File: src/rtl/fb_pixel_reader.sv
// Custom-instruction slave that reads up to MAX_PIX consecutive pixels from the
// 1-bit frame RAM over an arbitrated read port and returns them packed in result.
module fb_pixel_reader #(
  parameter int ADDR_W  = 12,
  parameter int MAX_PIX = 32,
  parameter int RAM_LAT = 1
) (
  input  logic               clk,
  input  logic               reset,
  input  logic               start,
  input  logic [31:0]        dataa,
  input  logic [31:0]        datab,
  output logic [MAX_PIX-1:0] result,
  output logic               done,
  output logic               rd_req,
  input  logic               rd_grant,
  output logic [ADDR_W-1:0]  rdaddress,
  input  logic               q
);

  localparam int CNT_W = $clog2(MAX_PIX + 1);
  localparam int TAG_W = $clog2(MAX_PIX);

  typedef enum logic [2:0] {IDLE, REQ, BURST, DRAIN, FINISH} state_t;

  state_t             state;
  logic [CNT_W-1:0]   n_pix;
  logic [CNT_W-1:0]   issue_cnt;
  logic [CNT_W-1:0]   cap_cnt;
  logic [MAX_PIX-1:0] shadow;
  logic               vld_p [RAM_LAT];
  logic [TAG_W-1:0]   tag_p [RAM_LAT];
  logic               issue;
  logic               capture;
  logic               unused_bits;

  // A count of zero or anything beyond MAX_PIX saturates to a full-width read.
  function automatic logic [CNT_W-1:0] sat_count(input logic [CNT_W-1:0] raw);
    if (raw == '0 || raw > CNT_W'(MAX_PIX))
      return CNT_W'(MAX_PIX);
    return raw;
  endfunction

  assign unused_bits = ^{dataa[31:ADDR_W], datab[31:CNT_W]};
  assign issue       = (state == REQ || state == BURST) && rd_grant;
  assign capture     = vld_p[RAM_LAT-1];

  // Stage p0..p(RAM_LAT-1): valid/tag travel alongside the RAM read latency
  always_ff @(posedge clk) begin
    if (!reset) begin
      for (int k = 0; k < RAM_LAT; k++)
        vld_p[k] <= 1'b0;
    end else begin
      vld_p[0] <= issue;
      for (int k = 1; k < RAM_LAT; k++)
        vld_p[k] <= vld_p[k-1];
    end
  end

  always_ff @(posedge clk) begin
    tag_p[0] <= issue_cnt[TAG_W-1:0];
    for (int k = 1; k < RAM_LAT; k++)
      tag_p[k] <= tag_p[k-1];
  end

  // Capture stage: q lines up with the last pipe entry
  always_ff @(posedge clk) begin
    if (state == IDLE && start)
      shadow <= '0;
    else if (capture)
      shadow[tag_p[RAM_LAT-1]] <= q;
  end

  always_ff @(posedge clk) begin
    if (!reset) begin
      state     <= IDLE;
      result    <= '0;
      done      <= 1'b0;
      rd_req    <= 1'b0;
      rdaddress <= '0;
      n_pix     <= '0;
      issue_cnt <= '0;
      cap_cnt   <= '0;
    end else begin
      done <= 1'b0;
      if (capture)
        cap_cnt <= cap_cnt + CNT_W'(1);
      case (state)
        IDLE: begin
          if (start) begin
            n_pix     <= sat_count(datab[CNT_W-1:0]);
            rdaddress <= dataa[ADDR_W-1:0];
            issue_cnt <= '0;
            cap_cnt   <= '0;
            rd_req    <= 1'b1;
            state     <= REQ;
          end
        end
        REQ, BURST: begin
          if (rd_grant) begin
            rdaddress <= rdaddress + ADDR_W'(1);
            issue_cnt <= issue_cnt + CNT_W'(1);
            state     <= BURST;
            if (issue_cnt + CNT_W'(1) == n_pix) begin
              rd_req <= 1'b0;
              state  <= DRAIN;
            end
          end
        end
        DRAIN: begin
          if (cap_cnt == n_pix) begin
            result <= shadow;
            done   <= 1'b1;
            state  <= FINISH;
          end
        end
        FINISH: begin
          state <= IDLE;
        end
        default: begin
          state <= IDLE;
        end
      endcase
    end
  end

endmodule

File: config.mk
export PLATFORM = asap7
export DESIGN_NAME = fb_pixel_reader
export DESIGN_NICKNAME = d
export VERILOG_FILES = /design/src/rtl/fb_pixel_reader.sv
export SDC_FILE = /design/constraint.sdc
export NUM_CORES = 1
export LEC_CHECK = 0
export BUFFER_PORTS_ARGS = -buffer_cell BUFx2_ASAP7_75t_R
export CORE_AREA = 1 1 20.7 17
export CORNER = BC
export DETAILED_ROUTE_END_ITERATION = 8
export DIE_AREA = 0 0 21.7 18
export PLACE_DENSITY = 0.43
export SLEW_MARGIN = 20
export SYNTH_ARGS = -nofsm -noshare
export SYNTH_HDL_FRONTEND = slang
export SYNTH_SLANG_ARGS = --single-unit
File: constraint.sdc
# times in ps, capacitances in fF
create_clock -name clk -period 240 [get_ports clk]
set_input_delay 48 -clock clk [delete_from_list [all_inputs] [get_ports clk]]
set_output_delay 48 -clock clk [all_outputs]
set_load 1 [all_outputs]
### Word-level counts from Yosys, hierarchy flattened

Memories as Yosys holds them, arrays and structs flattened.
Index checks and enable logic that the tools add are counted.

* add/subtract/negate cells: 3
* order comparisons: 3
* equality and inequality tests: 9
* mux-type cells: 32
* reduce and logical (&&, ||, !) cells: 16

Operator list (count)
* $mux W6: 7
* $bwmux W32: 1
* $mux W12: 2
* $pmux W12 S2: 1
* $mux W1: 14
* $add A12 B1 Y12 const B: 1
* $add A6 B1 Y6 const B: 2
* $eq A6 B6 Y1: 2
* $pmux W6 S2: 1
* $mux W3: 3
* $pmux W3 S3: 1
* $ne A2 B2 Y1 const B: 4
* $eq A3 B2 Y1 const B: 2
* $gt A6 B6 Y1 const B: 1
* $logic_not A6 Y1: 1
* $lt A5 B6 Y1 const B: 1
* $reduce_and A2 Y1: 3
* $reduce_and A3 Y1: 2
* $demux W1 S5: 1
* $ge A5 B1 Y1 const B: 1
* $reduce_and A4 Y1: 1
* $eq A3 B1 Y1 const B: 1
* $logic_and A1 B1 Y1: 3
* $logic_not A3 Y1: 1
* 5 further kinds: 6

* flip-flop bits (word level): 99
* memory bits (writable): 6
* input bits: 69
* output and inout port bits: 46
* logic and storage cells: 74
* memories: 2

Memories
* tag_p: words 1, bits a word 5, read ports 1, clocked after Yosys merged registers in 0, wr ports 1, RTL line 32 `logic [TAG_W-1:0] tag_p [RAM_LAT];`
* vld_p: words 1, bits a word 1, read ports 1, clocked after Yosys merged registers in 0, wr ports 1, RTL line 31 `logic vld_p [RAM_LAT];`

### Longest topological paths before layout

Gate-level depths: netlist of run 1.

* word-level depth: 7
* mapped depth: 8

### Worst setup path after synthesis of run 1

No wires, ideal clock.

* path kind: register to register
* start: reg n_pix[4]
* end: reg result[15]
* library setup time: 15.2 ps
* data arrival time: 196.0 ps
* data required time: 224.8 ps
* setup slack: 28.8 ps
* cell stages (with the launch flop): 9
* buffers on the path: 2
* clock period less this slack: 211.2 ps
* path through: DFFHQNx1 -> XOR2x2 -> AO221x1 -> OR4x1 -> OR2x2 -> BUFx6f -> BUFx12f -> NAND2x1 -> OA211x2

* cells in the longest elaborated chain, start to end: 2

Ends and longest elaborated chain
* start: declaration: RTL line 27 `logic [CNT_W-1:0] n_pix;`
* start signal: assignment: RTL line 91 `n_pix <= sat_count(datab[CNT_W-1:0]);`
* $eq A6 B6 Y1: RTL line 111 `if (cap_cnt == n_pix) begin`
* $reduce_and A2 Y1 (no source line)
* end signal: assignment: RTL line 112 `result <= shadow;`
* end: declaration: RTL line 13 `output logic [MAX_PIX-1:0] result,`

No other way between the ends.
A chain may end at the register's enable or synchronous reset.

### Worst setup path in the final report of run 1

* start: reg cap_cnt[4]
* end: reg result[20]

* cells in the longest elaborated chain, start to end: 2

Ends and longest elaborated chain
* start: declaration: RTL line 29 `logic [CNT_W-1:0] cap_cnt;`
* start signal: assignment: RTL line 87 `cap_cnt <= cap_cnt + CNT_W'(1);`
* $eq A6 B6 Y1: RTL line 111
* $reduce_and A2 Y1 (no source line)

No other way between the ends.

==> out/results.txt, run 1 <==
Commonest non-fill, non-tap cells in the layout: INVx1, DFFHQNx1, BUFx2
Critical Path End Type: flip-flop
Post-place setup slack: 14.1 ps
Port Buffers: 68
Gr usage total: 4.49%
Via count: 4997
Clock Latency Late Sink: 52 ps
Routed WL per cell: 1.87 um
DP HPWL: 1050 um
Mapped Nets: 664
Final period util: 93.5%
Initial cell density of the core: 23.8%
CP Max Fanout: 29
Clock-pin slew of the registers on the worst-case setup and hold paths: 26 ps
Vias/cell: 6.51
Pre-antenna DRT Iters: 4
First-pass GRT wire length: 2290 um
RSZ-0062 raised after global routing: false
Final Hold Fails: 0
# rows: 58
Chip height: 18 um
Layout Skew: 4.58 ps
Least-Margin Pin Slew: 119 ps
# IOs: 115
Die X: 21.7 um
Slew HR: 62.8%
Max Clk Rate: 4460 MHz
TritonCTS Sinks: 105
M3 wire len: 659 um
MaxCap Viol Count: 0
H-tree levels: 3
Pwr Density: 21500 nW/um^2
CTS-repair resized insts: 0
Register area: 30.6 um^2
Vias in the first global route: 4702
Slew Limit Fails: 0
Final setup margin: 15.5 ps
Sequential share of the synthesized area: 41.7%
M2 wire length: 645 um
Final nets: 716
Fill cell count: 1403
Most common cell after layout, fill and taps aside: INVx1
Area taken by multi-input logic gates: 34.4 um^2
Clock root cell: BUFx4
Core Region: 308 um^2
Grt total ovfl: 0
Peak supply drop: 0.00431 V
Initial DRC count: 111
Hold crit path type: input pin to flip-flop
Setup violators final: 0
Min cycle time layout: 224 ps
Total chip power: 1.79 mW
WL final: 1440 um
Data required time of the critical path: 285 ps
Post-Syn Instances: 595
Leak: 51.8 nW
Maximum clock insertion buffer count: 2
M4 WL: 86 um
N_diodes: 0
CTS tree: built
WP data arrival: 269 ps
Setup TNS Final: 0 ps
Ys Warns: 1
P&R area growth vs syn: 13.1%
Avg Cell Area, Syn: 0.123 um^2
WHS: 18.0 ps
GPL Wtd Cong: 0.530
Residual DRC: 0
Pin count of the biggest net entering global routing: 33
CTS Buf Count: 9
Number of hold buffers added after cts: 0
Netlist Area Pre-Place: 73.4 um^2
Die area: 391 um^2
Synth cell types: 29
#FFs+latches synth: 105
Worst Setup Path Type: flip-flop to flip-flop
Final ANT Viol Nets: 0
CP Launch Type: flip-flop
Postcts setup bufs: 0
Outcome: finished, final reports clean
Share of layout cells above drive strength 1: 29.6%
==> kinds of logic after synthesis <==
family / share of synthesized area [%]
flip-flops: 41.7
AND/OR/NAND/NOR: 23.4
buffers and inverters: 11.4
XOR/XNOR: 3.50
AO/OA/AOI/OAI: 19.9
==> state kept, by name, summed over array words and instances, names as in the netlist, 3 cells and up <==
register,flops
result,32
shadow,32
rdaddress,12
cap_cnt,6
issue_cnt,6
n_pix,6
tag_p,5
state,3
==> final timing paths <==
check               start             to  slack [ps]  depth (start not counted)
max            cap_cnt[4]     result[20]          16                          7
min             dataa[10]  rdaddress[10]          18                          4
max reg2reg    cap_cnt[4]     result[20]          16                          7
min reg2reg  issue_cnt[2]    tag_p[0][2]          39                          1
==> metrics by stage <==
step | area (um^2) | utilization, % | std cells
CTS | 83.0 | 27.0 | 768
global placement | 80.0 | 26.0 | 752
global route | 83.0 | 27.0 | 768
floorplan | 73.4 | - | 595
finish | 83.0 | 27.0 | 768
detailed placement | 80.0 | 26.0 | 752
==> synth_stat cells, drive strengths merged <==
library cell / instances / area share (%)
AND2: 9 / 1.1
AND3: 51 / 6.1
AND4: 5 / 0.70
AO21: 7 / 0.83
AO221: 2 / 0.40
AO32: 5 / 0.80
AOI21: 9 / 1.4
AOI211: 1 / 0.24
AOI221: 1 / 0.28
BUF: 43 / 4.8
DFFHQN: 105 / 42
INV: 111 / 6.6
NAND2: 44 / 5.2
NOR2: 12 / 1.4
NOR3: 1 / 0.22
OA21: 25 / 3.5
OA211: 36 / 5.7
OAI21: 36 / 5.7
OAI22: 5 / 0.99
OR2: 7 / 0.83
OR3: 55 / 6.6
OR4: 7 / 0.97
OR5: 2 / 0.32
XNOR2: 8 / 1.7
XOR2: 8 / 1.7
==> layout make-up <==
class                           count  share of cell area [%]
Clock buffer                       12                    2.44
Clock inverter                      4                    1.12
Inverter                          111                    5.85
Multi-Input combinational cell    336                    41.4
Sequential cell                   105                    36.9
Tap cell                          116                    4.08
Timing Repair Buffer               84                    8.22
==> critical path: stages (launching register included) <==
cell	delay [ps]
DFFHQNx1	49
XOR2x2	23
AO221x1	22
OR4x1	30
OR2x2	28
BUFx6f	26
NAND2x1	12
OA211x2	20
==> power breakdown <==
| group | switching [mW] | internal, mW | total [mW] |
|---|---|---|---|
| Sequential | 0.0516 | 0.742 | 0.793 |
| Combinational | 0.257 | 0.229 | 0.486 |
| Clock | 0.259 | 0.248 | 0.507 |
==> layer usage <==
layer  GRT usage [%]  vias to the layer above
M1                 -                     2060
M2              10.6                     2697
M3              8.45                      185
M4              1.63                       53
M5              1.34                        2
M6                 0                        0
M7                 0                        -
(Power assumes the default switching activity.)
==> run 2: changes to the inputs <==
==> constraint.sdc (replaced) <==
# times in ps, capacitances in fF
create_clock -name clk -period 240 [get_ports clk]
set_input_delay 12 -clock clk [delete_from_list [all_inputs] [get_ports clk]]
set_output_delay 12 -clock clk [all_outputs]
set_load 1 [all_outputs]
==> run 2 against run 1 <==
  * Sequential power barely moved
  * Wire length rose by 0.35%
  * Critical path depth did not move
  * Critical endpoint is now result[19]
  * Largest cell class unchanged
  * Largest power group unchanged
==> out/results.txt, run 2 (synthesis gave the netlist of run 1 again) <==
Outcome: finished, final reports clean
Slew Limit Fails: 0 (unchanged)
Port Buffers: 68 (unchanged)
Worst Hold End: rdaddress[0]
Final nets: 753 (+5.2%)
Max Clk Rate: 4440 MHz (-0.44%)
Hold crit path type: input pin to flip-flop
Clock Latency Late Sink: 52 ps (about the same)
Gr usage total: 4.52% (+0.031 points)
Die X: 21.7 um (unchanged)
Core Region: 308 um^2 (unchanged)
DP HPWL: 1050 um (about the same)
Largest regs: result: 32 flops, shadow: 32 flops, rdaddress: 12 flops
Most common cell after layout, fill and taps aside: INVx1
Initial cell density of the core: 23.8% (unchanged)
CP Launch Type: flip-flop
Final ANT Viol Nets: 0 (unchanged)
Util after Layout: 27.6% (+0.63 points)
WHS Path Cells: 5 (+1)
H-tree levels: 3 (unchanged)
GPL Wtd Cong: 0.537 (+1.3%)
Net Switching: 549 uW (-3.2%)
Int Power: 1.20 mW (-1.6%)
Maximum clock insertion buffer count: 2 (unchanged)
Via count: 5125 (+2.6%)
Setup violators final: 0 (unchanged)
Postcts setup bufs: 0 (unchanged)
Final period util: 93.9% (+0.42 points)
Clock root cell: BUFx4
# rows: 58 (unchanged)
Peak supply drop: 0.00410 V (-4.8%)
Least-Margin Pin Slew: 119 ps (-0.212 ps)
Final Non-Filler Cells: 805 (+4.8%)
Initial DRC count: 111 (unchanged)
Vias/cell: 6.37 (-2.2%)
CTS-repair resized insts: 0 (unchanged)
Chip height: 18 um (unchanged)
Reg2reg start: cap_cnt[4]
Hold Crit Start: dataa[0]
Setup TNS Final: 0 ps (unchanged)
Data required time of the critical path: 284 ps (about the same)
Sequential Power Share: 45.4% (+1.0 points)
WL final: 1440 um (+0.35%)
Layout Skew: 4.90 ps (+0.317 ps)
Share of layout cells above drive strength 1: 33.4% (+3.8 points)
R2R setup slack: 15 ps (about the same)
Pwr Density: 20600 nW/um^2 (-4.4%)
Placed Instances: 751 (-0.13%)
Clock-pin slew of the registers on the worst-case setup and hold paths: 23 ps (-3 ps)
Total chip power: 1.75 mW (-2.1%)
Gate power share: 28.4% (+1.2 points)
Pin count of the biggest net entering global routing: 33 (unchanged)
R2r worst-path depth: 7 (unchanged)
Min cycle time layout: 225 ps (+1.00 ps)
Critical Path End Type: flip-flop
Reg-to-reg endpoint: result[19]
Final Hold Fails: 0 (unchanged)
Vias in the first global route: 5032 (+7.0%)
Slew HR: 62.9% (+0.066 points)
N_diodes: 0 (unchanged)
First-pass GRT wire length: 2340 um (+2.2%)
CTS tree: built
RSZ-0062 raised after global routing: false
Commonest non-fill, non-tap cells in the layout: INVx1, BUFx2, DFFHQNx1
Worst Setup Path Type: flip-flop to flip-flop
CTS Buf Count: 9 (unchanged)
# IOs: 115 (unchanged)
CP Max Fanout: 31 (+6.9%)
TritonCTS Sinks: 105 (unchanged)
Routed WL per cell: 1.79 um (-4.3%)
WP data arrival: 269 ps (about the same)
P&R area growth vs syn: 15.8%
Grt total ovfl: 0 (unchanged)
Residual DRC: 0 (unchanged)
MaxCap Viol Count: 0 (unchanged)
Switching part of the total: 31.4% (-0.35 points)
Clock Power Share: 26.2% (-2.2 points)
Pre-antenna DRT Iters: 4 (unchanged)
Die area: 391 um^2 (unchanged)
Leak: 52.7 nW (+1.8%)
-- run 2: changes by cell type in the layout (fill, tap and decap cells not counted) --
cell,before,now
INVx3,0,1
INVx8,1,0
BUFx24,2,1
INVx5,0,1
CKINVDCx6p67,1,0
BUFx4f,0,1
INVx6,1,0
BUFx2,68,106
BUFx12,1,2
BUFx3,8,11
BUFx6f,8,4
-- run 2: critical path, cell delays in order, from the launching register on --
cell and delay (ps):
DFFHQNx1 49, XOR2x2 23, AO221x1 22, OR4x1 30, OR2x2 26, BUFx6f 23, NAND2x1 14, OA211x2 21
-- run 2: worst max-delay path by stage --
stage / from / endpoint / slack, ps / cells after the start
after global placement: n_pix[2] / result[17] / 17 / 7
after CTS: n_pix[2] / result[19] / 19 / 7
final: cap_cnt[4] / result[19] / 15 / 7
after floorplan: n_pix[4] / result[15] / 29 / 8
after detailed placement: n_pix[2] / result[19] / 17 / 7
after global routing: n_pix[2] / result[19] / 11 / 7
-- run 2: layer usage --
metal	GRT usage, %	routed length (um)
M5	1.17	42
M3	8.89	664
M6	0	0
M4	1.84	79
M7	0	0
M2	10.2	653
-- run 2: layout make-up --
| class | instances | area, um^2 |
|---|---|---|
| timing repair buffer | 121 | 9.27 |
| fill | 1445 | 223 |
| clock buffer | 13 | 1.94 |
| sequential | 105 | 30.6 |
| inverter | 111 | 4.86 |
| clock inverter | 3 | 0.496 |
| tap | 116 | 3.38 |
| multi-input combinational | 336 | 34.4 |
-- run 2: power groups by stage --
stage          logic (mW)  registers [mW]  clock network (mW)
2_1_floorplan       0.404           0.809                   0
5_1_grt             0.522           0.797               0.482
6_report            0.497           0.793               0.458
4_1_cts             0.502           0.793               0.467
3_5_place_dp        0.485           0.821                   0
3_3_place_gp        0.482           0.820                   0
-- run 2: repair_timing --
item                       CTS  global route
hold buffers                38             0
hold endpoints to repair    17             0
setup endpoints to repair    0             0
-- run 2: stage by stage --
stage               cell area (um^2)  hold WS, ps  setup WS [ps]
finish                          84.9         4.80           14.5
global route                    84.9         2.90           11.0
CTS                             84.9         2.90           19.2
detailed placement              79.7         39.6           16.6
global placement                79.7         39.2           16.8
floorplan                       73.4         25.6           28.8
